File: src/rtl/sos_control.sv
// Sequencer that walks the S/O pulse generator through "S O S", once, N times or until abort.
// Owns the generator's func_start/func_done handshake and times inter-letter/inter-word gaps.
module sos_control #(
  parameter logic [15:0] T1MS          = 16'd49_999,
  parameter logic [9:0]  LETTER_GAP_MS = 10'd100,
  parameter logic [9:0]  WORD_GAP_MS   = 10'd300
) (
  input  logic       clk,
  input  logic       rst,
  input  logic       start,
  input  logic       abort,
  input  logic [3:0] repeat_num,
  input  logic       func_done,
  output logic [1:0] func_start,
  output logic       busy,
  output logic       done,
  output logic       aborted,
  output logic [1:0] letter_idx,
  output logic [3:0] word_cnt
);

  typedef enum logic [2:0] {
    IDLE      = 3'd0,
    REQ       = 3'd1,
    WAIT_DONE = 3'd2,
    LGAP      = 3'd3,
    WGAP      = 3'd4,
    FINISH    = 3'd5
  } state_t;

  state_t      state_r;
  logic [3:0]  rep_r;
  logic        abort_pend_r;
  logic [15:0] pre_r;
  logic [9:0]  ms_r;

  logic        abort_s;
  logic [3:0]  word_next_s;
  logic [9:0]  gap_len_s;
  logic        ms_tick_s;
  logic        gap_end_s;

  // Letter positions 0 and 2 are S, position 1 is O.
  function automatic logic [1:0] letter_code(input logic [1:0] idx);
    case (idx)
      2'd1:    letter_code = 2'b01;
      default: letter_code = 2'b10;
    endcase
  endfunction

  // Abort qualification, next word count and gap terminal-count decode.
  always_comb begin
    abort_s     = abort_pend_r | abort;
    word_next_s = word_cnt + 4'd1;
    gap_len_s   = (state_r == WGAP) ? WORD_GAP_MS : LETTER_GAP_MS;
    ms_tick_s   = (pre_r == T1MS);
    gap_end_s   = (gap_len_s == 10'd0) || (ms_tick_s && (ms_r == (gap_len_s - 10'd1)));
  end

  // Sequencer FSM with registered outputs.
  always_ff @(posedge clk) begin
    if (rst) begin
      state_r      <= IDLE;
      rep_r        <= 4'd0;
      abort_pend_r <= 1'b0;
      pre_r        <= 16'd0;
      ms_r         <= 10'd0;
      func_start   <= 2'b00;
      busy         <= 1'b0;
      done         <= 1'b0;
      aborted      <= 1'b0;
      letter_idx   <= 2'd0;
      word_cnt     <= 4'd0;
    end else begin
      done    <= 1'b0;
      aborted <= 1'b0;
      case (state_r)
        IDLE: begin
          if (start) begin
            rep_r        <= repeat_num;
            letter_idx   <= 2'd0;
            word_cnt     <= 4'd0;
            abort_pend_r <= 1'b0;
            busy         <= 1'b1;
            func_start   <= letter_code(2'd0);
            state_r      <= REQ;
          end else begin
            state_r <= IDLE;
          end
        end
        REQ: begin
          abort_pend_r <= abort_s;
          state_r      <= WAIT_DONE;
        end
        WAIT_DONE: begin
          abort_pend_r <= abort_s;
          // The request is held through the done cycle and dropped on this edge.
          if (func_done) begin
            func_start <= 2'b00;
            if (abort_s) begin
              done    <= 1'b1;
              aborted <= 1'b1;
              state_r <= FINISH;
            end else if (letter_idx < 2'd2) begin
              letter_idx <= letter_idx + 2'd1;
              pre_r      <= 16'd0;
              ms_r       <= 10'd0;
              state_r    <= LGAP;
            end else begin
              word_cnt   <= word_next_s;
              letter_idx <= 2'd0;
              if ((rep_r != 4'd0) && (word_next_s == rep_r)) begin
                done    <= 1'b1;
                state_r <= FINISH;
              end else begin
                pre_r   <= 16'd0;
                ms_r    <= 10'd0;
                state_r <= WGAP;
              end
            end
          end else begin
            state_r <= WAIT_DONE;
          end
        end
        LGAP, WGAP: begin
          abort_pend_r <= abort_s;
          if (abort_s) begin
            done    <= 1'b1;
            aborted <= 1'b1;
            state_r <= FINISH;
          end else if (gap_end_s) begin
            func_start <= letter_code(letter_idx);
            state_r    <= REQ;
          end else if (ms_tick_s) begin
            pre_r <= 16'd0;
            ms_r  <= ms_r + 10'd1;
          end else begin
            pre_r <= pre_r + 16'd1;
          end
        end
        FINISH: begin
          busy    <= 1'b0;
          state_r <= IDLE;
        end
        default: begin
          func_start <= 2'b00;
          busy       <= 1'b0;
          state_r    <= IDLE;
        end
      endcase
    end
  end

endmodule

File: config.mk
export PLATFORM = ihp-sg13g2
export DESIGN_NAME = sos_control
export DESIGN_NICKNAME = d
export VERILOG_FILES = /design/src/rtl/sos_control.sv
export SDC_FILE = /design/constraint.sdc
export NUM_CORES = 1
export LEC_CHECK = 0
export BUFFER_PORTS_ARGS = -buffer_cell sg13g2_buf_2
export CAP_MARGIN = 20
export CORE_UTILIZATION = 59
export CTS_BUF_LIST = sg13g2_buf_16
export DETAILED_ROUTE_END_ITERATION = 12
export GPL_TIMING_DRIVEN = 0
export PLACE_DENSITY = 0.8
export SETUP_SLACK_MARGIN = 0.1
export SLEW_MARGIN = 40
export SYNTH_ARGS = -nofsm -noshare
export SYNTH_HDL_FRONTEND = slang
export SYNTH_SLANG_ARGS = --single-unit
File: constraint.sdc
create_clock -name clk -period 4.5 [get_ports clk]
set_clock_uncertainty 0.2 [all_clocks]
set_input_delay 0.225 -clock clk [delete_from_list [all_inputs] [get_ports clk]]
set_output_delay 0.225 -clock clk [all_outputs]
set_load 0.05 [all_outputs]
==> results of run 1 <==
## cells by family after synthesis
kind of cell / Yosys count / synth area share [%]
buffers and inverters: 32 / 5.812
xor gates and xnor gates: 20 / 5.848
DFF: 45 / 44.41
and+or+nand+nor: 163 / 30.63
muxes: 7 / 2.595
AOI/OAI and AO/OA: 54 / 10.56
other: 1 / 0.1462
## sequential cells by signal, summed over array words and instances (netlist names)
register,flops
state_r,3
ms_r,10
aborted,1
abort_pend_r,1
letter_idx,2
rep_r,4
func_start,2
busy,1
word_cnt,4
done,1
pre_r,16
## critical path, stage by stage (launching register included)
cell and delay (ns):
dfrbpq_1 0.18, buf_4 0.09, buf_1 0.15, and2_1 0.18
xnor2_1 0.09, a221oi_1 0.19, o21ai_1 0.12, buf_2 0.12
o21ai_1 0.26, buf_2 0.17, buf_1 0.19, nor2_1 0.08
## cells in the final DEF, fill, tap and decap left out
master and count:
nand2_1 21, nand2b_1 8, a22oi_1 6, nor2_1 33
nand3b_1 6, a21oi_1 27, nor2b_2 1, mux2_2 1
or3_1 6, inv_2 1, a221oi_1 3, nor4_1 7
nor4_2 1, mux2_1 6, nor2_2 2, dfrbpq_1 45
nand2_2 2, nor3_1 24, nand3_1 11, or4_1 2
nor2b_1 5, buf_1 16, or2_1 3, or2_2 2
nand4_1 4, buf_8 1, xnor2_1 20, and3_1 6
and4_1 2, a21o_1 2, inv_1 19, buf_16 10
buf_2 24, buf_4 3, o21ai_1 16, nand2b_2 1
and2_1 16, tiehi 45
## worst paths after layout
kind,cells past startpoint,to,slack (ns),from
setup / recovery,11,pre_r[5]$_SDFFE_PP0P_,2.37,word_cnt[0]$_SDFFE_PP0P_
setup reg to reg,11,pre_r[5]$_SDFFE_PP0P_,2.37,word_cnt[0]$_SDFFE_PP0P_
hold reg to reg,2,letter_idx[1]$_SDFFE_PP0P_,0.10,letter_idx[1]$_SDFFE_PP0P_
hold / removal,3,abort_pend_r$_SDFFE_PP0P_,0.06,abort
## cell type report
cell class,instances,area share (%)
Tie cell,45,5.479
Multi-Input combinational cell,244,41.34
Sequential cell,45,36.99
Clock buffer,9,6.849
Buffer,15,3.257
Timing Repair Buffer,30,4.231
Inverter,17,1.583
Clock inverter,3,0.2740
## through the flow
stage | area (sq um) | worst slack [ns] | hold slack, ns
after floorplan | 5284 | 2.738 | 0.08779
after global placement | 5456 | 2.733 | 0.09589
after detailed placement | 5536 | 2.357 | 0.1012
after CTS | 5960 | 2.341 | 0.04966
after global routing | 5960 | 2.148 | 0.05120
final | 5960 | 2.369 | 0.06437
## routing by layer
metal	track usage, %	up-vias	part of all wire (%)
Metal5	0	-	0
Metal4	0	0	2.1
Metal3	12.28	38	44
Metal2	20.04	1006	54
Metal1	-	1272	-
## power groups by stage
stage / Combinational (mW) / Sequential (mW) / Clock, mW
floorplan: 0.0886 / 0.588 / 0
detailed placement: 0.131 / 0.578 / 0
global placement: 0.125 / 0.577 / 0
finish: 0.133 / 0.574 / 0.415
CTS: 0.131 / 0.574 / 0.421
global route: 0.145 / 0.576 / 0.438
## cells in the mapped netlist
library cell	n
a21o_1	2
nor2_1	33
or3_1	6
buf_8	1
nor4_2	1
xnor2_1	20
buf_1	5
or4_1	2
nand2_1	21
nor4_1	7
and4_1	2
nor2b_2	1
a21oi_1	27
nor2_2	2
nor3_1	24
nand2b_1	8
buf_2	5
o21ai_1	16
or2_2	2
nand2_2	2
buf_4	3
inv_2	1
nand2b_2	1
nand4_1	4
inv_1	16
buf_16	1
nor2b_1	5
mux2_2	1
mux2_1	6
nand3b_1	6
a22oi_1	6
a221oi_1	3
and3_1	6
nand3_1	11
and2_1	16
dfrbpq_1	45
or2_1	3
tiehi	1
==> results.json, run 1 <==
{
  "num_antenna_cells": 0,
  "h-tree-depth": 3,
  "final_cells": 408,
  "netlist_top_cells_area": "dfrbpq_1 (44%), xnor2_1 (5.8%), a21oi_1 (4.9%), nor2_1 (4.8%), nor3_1 (4.4%)",
  "metal3_length_um": 3657,
  "fill_cells": 340,
  "combPwrFrac_pct": 11.8,
  "wl_metal2_um": 4448,
  "path_class": "flop to flop",
  "n_tap_cell": 0,
  "grt_pass1_vias": 2407,
  "fanout_violations": 0,
  "gp_congestion": 0.4702,
  "clockPowerShare_pct": 37.0,
  "synth_top_area_cell": "dfrbpq_1",
  "holdCritPathClass": "primary input to flop",
  "timing.fmax_ghz": 0.4693,
  "clk_pin_slew_worst_paths_ns": 0.02,
  "peakVddDrop_mv": 1.770,
  "setup_viol": 0,
  "outcome": "finished clean",
  "grt_start_max_net_pins": 9,
  "wl_per_cell_um": 20.30,
  "final_max_slew_viol_count": 0,
  "ios": 20,
  "seq_area_sq_um": 2205,
  "route.detailed.drc": 0,
  "clock-sinks": 45,
  "worstMarginPinSlew_ns": 0.2893,
  "first_iter_violations": 159,
  "cellLeakagePower_nw": 157.8,
  "worstSkewPairLatency_ns": 0.16,
  "ctsResizeCount": 0,
  "setup_tns_ns": 0,
  "grt_pass1_wl_um": 14140,
  "overflow": 0,
  "core_area_sq_um": 7929,
  "synth_top_area_share_pct": 44.41,
  "hold_viol": 0,
  "power_density_nw_per_um2": 188.2,
  "wl_um": 8282,
  "nets": 416,
  "relSlewSlack_pct": 88.46,
  "antenna_found_initial": 0,
  "post-place-cells": 396,
  "dieArea_sq_um": 16060,
  "area_growth_pct": 20.07,
  "netlist_area_sq_um": 4964,
  "switching_share_pct": 18.63,
  "num_vias": 2316,
  "yosys_warnings": 1,
  "root_buffer": "buf_16",
  "synthCells": 322,
  "dp_hpwl_um": 6299,
  "dr_wl_metal4_um": 176,
  "synth.ff_latch_count": 45,
  "start_kind": "flop",
  "rsz0062_at_grt": "false",
  "final_util_pct": 75.17,
  "p_seq_share_pct": 51.2,
  "dr.pass1.iters": 4,
  "initial_core_util_pct": 62.61,
  "finalPower_mw": 1.122,
  "postCtsHoldBufs": 0,
  "track_usage_pct": 7.846,
  "ys_types": 38,
  "viasPerCell": 5.676,
  "fp.dieW_um": 126.7,
  "multi_input_area_sq_um": 2464,
  "internal-power_mw": 0.9125,
  "fin_crit_sh_pct": 47.35,
  "max_cap_viol_count": 0,
  "numCtsBuffers": 9,
  "final_layout_size_suffix_gt1_share_pct": 12.01,
  "final_antenna_net_count": 0,
  "required_ns": 4.34,
  "fp.dieH_um": 126.7,
  "cp.arrival_ns": 1.97,
  "cp-end-kind": "flop",
  "synth_seq_area_share_pct": 44.41,
  "p_switching_mw": 0.2089,
  "io_buffers": 19,
  "final.min_clock_period_ns": 2.131,
  "crit_fanout": 8,
  "cts_setup_buffers": 0,
  "std_cell_rows": 23,
  "syn_avg_cell_area_sq_um": 15.42,
  "cts_tree": "built",
  "clockBufferDepth": 2
}
(Power assumes the default switching activity.)
==> run 2, diff against run 1 <==
--- a/config.mk
+++ b/config.mk
@@ -5,13 +5,14 @@
 export SDC_FILE = /design/constraint.sdc
 export NUM_CORES = 1
 export LEC_CHECK = 0
+export ABC_AREA = 1
 export BUFFER_PORTS_ARGS = -buffer_cell sg13g2_buf_2
 export CAP_MARGIN = 20
-export CORE_UTILIZATION = 59
+export CORE_UTILIZATION = 54
 export CTS_BUF_LIST = sg13g2_buf_16
 export DETAILED_ROUTE_END_ITERATION = 12
 export GPL_TIMING_DRIVEN = 0
-export PLACE_DENSITY = 0.8
+export PLACE_DENSITY = 0.78
 export SETUP_SLACK_MARGIN = 0.1
 export SLEW_MARGIN = 40
 export SYNTH_ARGS = -nofsm -noshare
==> constraint.sdc (replaced) <==
create_clock -name clk -period 1.7 [get_ports clk]
set_clock_uncertainty 0.2 [all_clocks]
set_input_delay 0.085 -clock clk [delete_from_list [all_inputs] [get_ports clk]]
set_output_delay 0.085 -clock clk [all_outputs]
set_load 0.05 [all_outputs]
==> results.json, run 2 <==
{
  "synthCells": 327,
  "crit_fanout": 8,
  "clk_pin_slew_worst_paths_ns": 0.02,
  "num_vias": 2519,
  "root_buffer": "buf_16",
  "reg2reg_from": "state_r[0]$_SDFFE_PP0P_",
  "netlist_top_cells_area": "dfrbpq_1 (49%), nor2_1 (8.6%), nand2_1 (7.5%), a21oi_1 (5.6%), inv_1 (4.9%)",
  "yosysMostFrequentCell": "nor2_1",
  "outcome": "finished clean",
  "hold_start": "start",
  "fp.dieW_um": 126.6,
  "gp_congestion": 0.4815,
  "grt_pass1_wl_um": 13660,
  "n_tap_cell": 0,
  "area_growth_pct": 36.77,
  "h-tree-depth": 3,
  "std_cell_rows": 23,
  "final_antenna_net_count": 0,
  "viasPerCell": 5.512,
  "final_layout_size_suffix_gt1_share_pct": 21.66,
  "metal3_length_um": 3546,
  "synth_seq_area_share_pct": 48.62,
  "timing.fmax_ghz": 0.5935,
  "required_ns": 1.54,
  "reg.largest.list": "pre_r (16), ms_r (10)",
  "antenna_found_initial": 0,
  "hold_viol": 0,
  "final_cells": 457,
  "yosys_most_used_dff": "dfrbpq_1",
  "layout_common_cells": "nor2_1 (46), tiehi (45), inv_1 (43), nand2_1 (38), buf_1 (38)",
  "mostFrequentLayoutCell": "nor2_1",
  "grt_pass1_vias": 2372,
  "synth_top_area_share_pct": 48.62,
  "clock-sinks": 45,
  "dp_hpwl_um": 5788,
  "route.detailed.drc": 0,
  "start_kind": "flop",
  "dr_wl_metal4_um": 627,
  "fill_cells": 336,
  "path_class": "flop to flop",
  "clockBufferDepth": 2,
  "setup_tns_ns": 0,
  "core_area_sq_um": 7929,
  "track_usage_pct": 7.647,
  "rsz0062_at_grt": "true",
  "wl_per_cell_um": 19.07,
  "holdCritPathClass": "primary input to flop",
  "regMostFlops": "pre_r",
  "synth.ff_latch_count": 45,
  "synth_top_area_cell": "dfrbpq_1",
  "wl_um": 8714,
  "cp-end-kind": "flop",
  "numCtsBuffers": 9,
  "cts_tree": "built",
  "finalPower_mw": 3.228,
  "wl_metal2_um": 4540,
  "ys_types": 27,
  "relSlewSlack_pct": 90.73,
  "power_density_nw_per_um2": 520.5,
  "fin_crit_sh_pct": 99.11,
  "fp.dieH_um": 126.6,
  "setup_viol": 0,
  "nets": 461,
  "worstSkewPairLatency_ns": 0.16,
  "netlist_area_sq_um": 4534,
  "grt_start_max_net_pins": 9,
  "dr.pass1.iters": 4,
  "synthTopCellsByCount": "nor2_1 (54), nand2_1 (47), dfrbpq_1 (45), inv_1 (41), a21oi_1 (28)",
  "initial_core_util_pct": 57.19,
  "largest_register_ffs": 16,
  "num_antenna_cells": 0,
  "crit_start": "state_r[0]$_SDFFE_PP0P_",
  "cellLeakagePower_nw": 149.3,
  "max_cap_viol_count": 0,
  "io_buffers": 19,
  "first_iter_violations": 148,
  "peakVddDrop_mv": 7.915,
  "syn_avg_cell_area_sq_um": 13.87,
  "fanout_violations": 0,
  "cp.arrival_ns": 1.52,
  "worstMarginPinSlew_ns": 0.2324,
  "dieArea_sq_um": 16040,
  "yosys_warnings": 1,
  "post-place-cells": 396,
  "overflow": 0,
  "final.min_clock_period_ns": 1.685,
  "final_max_slew_viol_count": 0,
  "ios": 20
}
[run 2: per-layer routing]
layer	global-route usage [%]	vias to the layer above	share of wire [%]
Metal1	-	1300	-
Metal4	0	0	7.2
Metal3	11.40	119	41
Metal5	0	-	0
Metal2	20.27	1100	52
[run 2: path summary, 6_finish.rpt]
| kind | slack [ns] | cells past startpoint | end |
|---|---|---|---|
| setup / recovery | 0.02 | 16 | ms_r[5]$_SDFFE_PP0P_ |
| hold / removal | 0.03 | 4 | rep_r[1]$_SDFFE_PP0P_ |
| setup reg to reg | 0.02 | 16 | ms_r[5]$_SDFFE_PP0P_ |
| hold reg to reg | 0.10 | 2 | abort_pend_r$_SDFFE_PP0P_ |
[run 2: timing repair]
item                                   4_1_cts  5_1_grt
hold buffers                                 7        0
setup buffers                               22       16
endpoints found under the hold margin       15        0
pin swaps                                   17       21
gates resized for setup                     30       30
setup endpoints to repair                   32       32
[run 2: logic make-up after synthesis]
kind of cell	after synthesis	share of synthesized area [%]
AO/OA/AOI/OAI	50	10.32
other	1	0.1601
XOR/XNOR	5	1.601
buffers and inverters	47	6.162
flip-flops	45	48.62
AND/OR/NAND/NOR	179	33.13
[run 2: worst max-delay path: stages (launching register included)]
cell      delay [ns]
dfrbpq_2        0.19
nor2_2          0.08
nand2_2         0.06
o21ai_1         0.05
buf_2           0.11
buf_8           0.08
buf_1           0.11
nand3_1         0.10
nand2_2         0.07
nor2_2          0.07
buf_1           0.10
nand2_1         0.04
nand2_2         0.06
buf_8           0.09
inv_4           0.04
o21ai_1         0.05
a21oi_1         0.06
[run 2: cell type report]
class | count | area (sq um) | area share (%)
clock buffer | 9 | 408.2 | 6.583
timing repair buffer | 70 | 720.3 | 11.61
sequential | 45 | 2219 | 35.78
buffer | 4 | 47.17 | 0.7607
tie | 45 | 326.6 | 5.266
clock inverter | 7 | 38.10 | 0.6144
multi-input combinational | 234 | 2174 | 35.05
inverter | 43 | 268.5 | 4.330
[run 2: report_power, final]
part / internal [mW] / total, mW / switching [mW]
sequential: 1.54 / 1.58 / 0.0394
clock: 0.781 / 1.12 / 0.337
combinational: 0.199 / 0.531 / 0.332
[run 2: metrics by stage]
stage | hold WS, ns | util [%] | area [sq um] | setup WS, ns
after floorplan | -0.05628 | - | 4859 | 0.1330
final | 0.03352 | 78.22 | 6202 | 0.01510
after CTS | 0.01851 | 74.81 | 5931 | 0.08405
after global placement | 0.05202 | 63.46 | 5031 | -0.03153
after global routing | 0.04838 | 78.22 | 6202 | -0.07965
after detailed placement | 0.05533 | 64.00 | 5075 | -0.3221
==> run 3, diff against run 2 <==
--- a/config.mk
+++ b/config.mk
@@ -13,7 +13,6 @@
 export DETAILED_ROUTE_END_ITERATION = 12
 export GPL_TIMING_DRIVEN = 0
 export PLACE_DENSITY = 0.78
-export SETUP_SLACK_MARGIN = 0.1
 export SLEW_MARGIN = 40
 export SYNTH_ARGS = -nofsm -noshare
 export SYNTH_HDL_FRONTEND = slang
==> results.json, run 3 (synthesized netlist as in run 2, its figures left out) <==
{
  "n_tap_cell": 0,
  "placedInstanceArea_sq_um": 5069,
  "cp-end-kind": "flop",
  "io_buffers": 19,
  "fp.dieH_um": 126.6,
  "mostFrequentLayoutCell": "nor2_1",
  "reg2reg_depth": 13,
  "area_growth_pct": 33.53,
  "crit_top_cell": "nand2_1",
  "final.min_clock_period_ns": 1.684,
  "fp.dieW_um": 126.6,
  "required_ns": 1.53,
  "h-tree-depth": 3,
  "grt_pass1_wl_um": 12900,
  "combPwrFrac_pct": 16.0,
  "grtUsagemetal4_pct": 0,
  "worstSkewPairLatency_ns": 0.16,
  "wl_um": 8439,
  "critPathSlowestCell": "dfrbpq_1",
  "metal2_usage_pct": 18.85,
  "reg.largest.list": "pre_r (16), ms_r (10)",
  "hold_viol": 0,
  "crit_chain": "inv_1, nand2_1, nor2_1, nand2_1, nor3_2, nand3_1, nand2_2, nor2_2, buf_8, nand2_1, nand2_2, buf_8, nor3_1",
  "cp.arrival_ns": 1.51,
  "route.detailed.drc": 0,
  "holdPathEnd": "state_r[1]$_SDFFE_PP0P_",
  "core_area_sq_um": 7929,
  "num_antenna_cells": 0,
  "timing.reg2reg.setup_slack_ns": 0.02,
  "final_layout_size_suffix_gt1_share_pct": 18.78,
  "setup_ws_ns": 0.01588,
  "p_seq_share_pct": 49.7,
  "power_density_nw_per_um2": 525.1,
  "path_class": "flop to flop",
  "clock-sinks": 45,
  "wl_per_cell_um": 19.09,
  "grtUsagemetal3_pct": 10.88,
  "fanout_violations": 0,
  "std_cell_rows": 23,
  "dr.pass1.iters": 4,
  "min_path_cells": 4,
  "max_cap_viol_count": 0,
  "nets": 450,
  "largest_register_ffs": 16,
  "p_switching_mw": 0.6728,
  "antenna_found_initial": 0,
  "outcome": "finished clean",
  "final_cells": 442,
  "rsz0062_at_grt": "true",
  "final_util_pct": 76.36,
  "peakVddDrop_mv": 6.641,
  "max_stage_delay_ns": 0.20,
  "numCtsBuffers": 9,
  "pre_cts_slack_ns": -0.3125,
  "gp_congestion": 0.4741,
  "cellLeakagePower_nw": 159.4,
  "dp_hpwl_um": 5728,
  "busiest_layer": "Metal2",
  "track_usage_pct": 7.191,
  "final_antenna_net_count": 0,
  "worstMarginPinSlew_ns": 0.2094,
  "reg2reg_from": "pre_r[5]$_SDFFE_PP0P_",
  "timing.fmax_ghz": 0.5938,
  "reg2reg_to": "pre_r[3]$_SDFFE_PP0P_",
  "crit_fanout": 8,
  "post-place-cells": 396,
  "first_iter_violations": 116,
  "switching_share_pct": 21.16,
  "setup_viol": 0,
  "cts_tree": "built",
  "holdWs_ns": 0.03029,
  "layout_common_cells": "nor2_1 (49), tiehi (45), inv_1 (42), nand2_1 (42), dfrbpq_1 (41)",
  "hold_start": "func_done",
  "clk_pin_slew_worst_paths_ns": 0.02,
  "overflow": 0,
  "final_max_slew_viol_count": 0,
  "start_kind": "flop",
  "clockPowerShare_pct": 34.3,
  "holdCritPathClass": "primary input to flop",
  "fin_crit_sh_pct": 99.07,
  "fin_area_sq_um": 6055,
  "ios": 20,
  "finalPower_mw": 3.179,
  "dieArea_sq_um": 16040,
  "setup_tns_ns": 0,
  "clockBufferDepth": 2,
  "grt_pass1_vias": 2290,
  "root_buffer": "buf_16",
  "num_vias": 2378,
  "internal-power_mw": 2.506,
  "relSlewSlack_pct": 91.65,
  "viasPerCell": 5.380,
  "initial_core_util_pct": 57.19,
  "regMostFlops": "pre_r",
  "grt_start_max_net_pins": 9
}
==> run 3: how the worst max path moves through the flow <==
stage,startpoint,slack (ns),cells past startpoint,to
floorplan,word_cnt[0]$_SDFFE_PP0P_,0.03,10,pre_r[13]$_SDFFE_PP0P_
global placement,word_cnt[0]$_SDFFE_PP0P_,-0.03,10,pre_r[13]$_SDFFE_PP0P_
detailed placement,state_r[0]$_SDFFE_PP0P_,-0.31,14,ms_r[6]$_SDFFE_PP0P_
CTS,pre_r[0]$_SDFFE_PP0P_,-0.05,10,pre_r[15]$_SDFFE_PP0P_
global route,pre_r[13]$_SDFFE_PP0P_,-0.1,13,pre_r[11]$_SDFFE_PP0P_
finish,pre_r[5]$_SDFFE_PP0P_,0.02,13,pre_r[3]$_SDFFE_PP0P_
==> run 3: final cells by class <==
class	count	area, sq um
Clock buffer	9	408.2
Sequential cell	45	2212
Fill cell	338	1874
Timing Repair Buffer	59	662.3
Buffer	4	47.17
Tie cell	45	326.6
Multi-Input combinational cell	234	2130
Clock inverter	3	16.33
Inverter	43	252.2
==> run 3: repair_timing <==
item | in CTS | in global routing
setup buffers | 3 | 25
endpoints found under the setup margin | 26 | 29
gates resized for setup | 8 | 36
endpoints found under the hold margin | 8 | 0
pin swaps | 2 | 17
hold buffers | 6 | 0
==> run 3: power by group through the flow <==
stage / Sequential, mW / Clock [mW] / Combinational (mW)
2_1_floorplan: 1.63 / 0 / 0.239
3_3_place_gp: 1.59 / 0 / 0.381
3_5_place_dp: 1.59 / 0 / 0.392
4_1_cts: 1.58 / 1.11 / 0.418
5_1_grt: 1.58 / 1.16 / 0.557
6_report: 1.58 / 1.09 / 0.510
==> run 3: worst max-delay path, delay by kind of cell (launching register included) <==
family / cells / cell delay (ns)
buf+inv: 3 / 0.27
flops: 1 / 0.20
simple gates: 10 / 0.87
==> run 3: per-layer routing <==
metal   part of all wire, %  routed length, um  up-vias
Metal5                    0                  0        -
Metal4                  4.6                388        0
Metal3                   40               3356       66
Metal2                   56               4693     1035
Metal1                    -                  -     1277
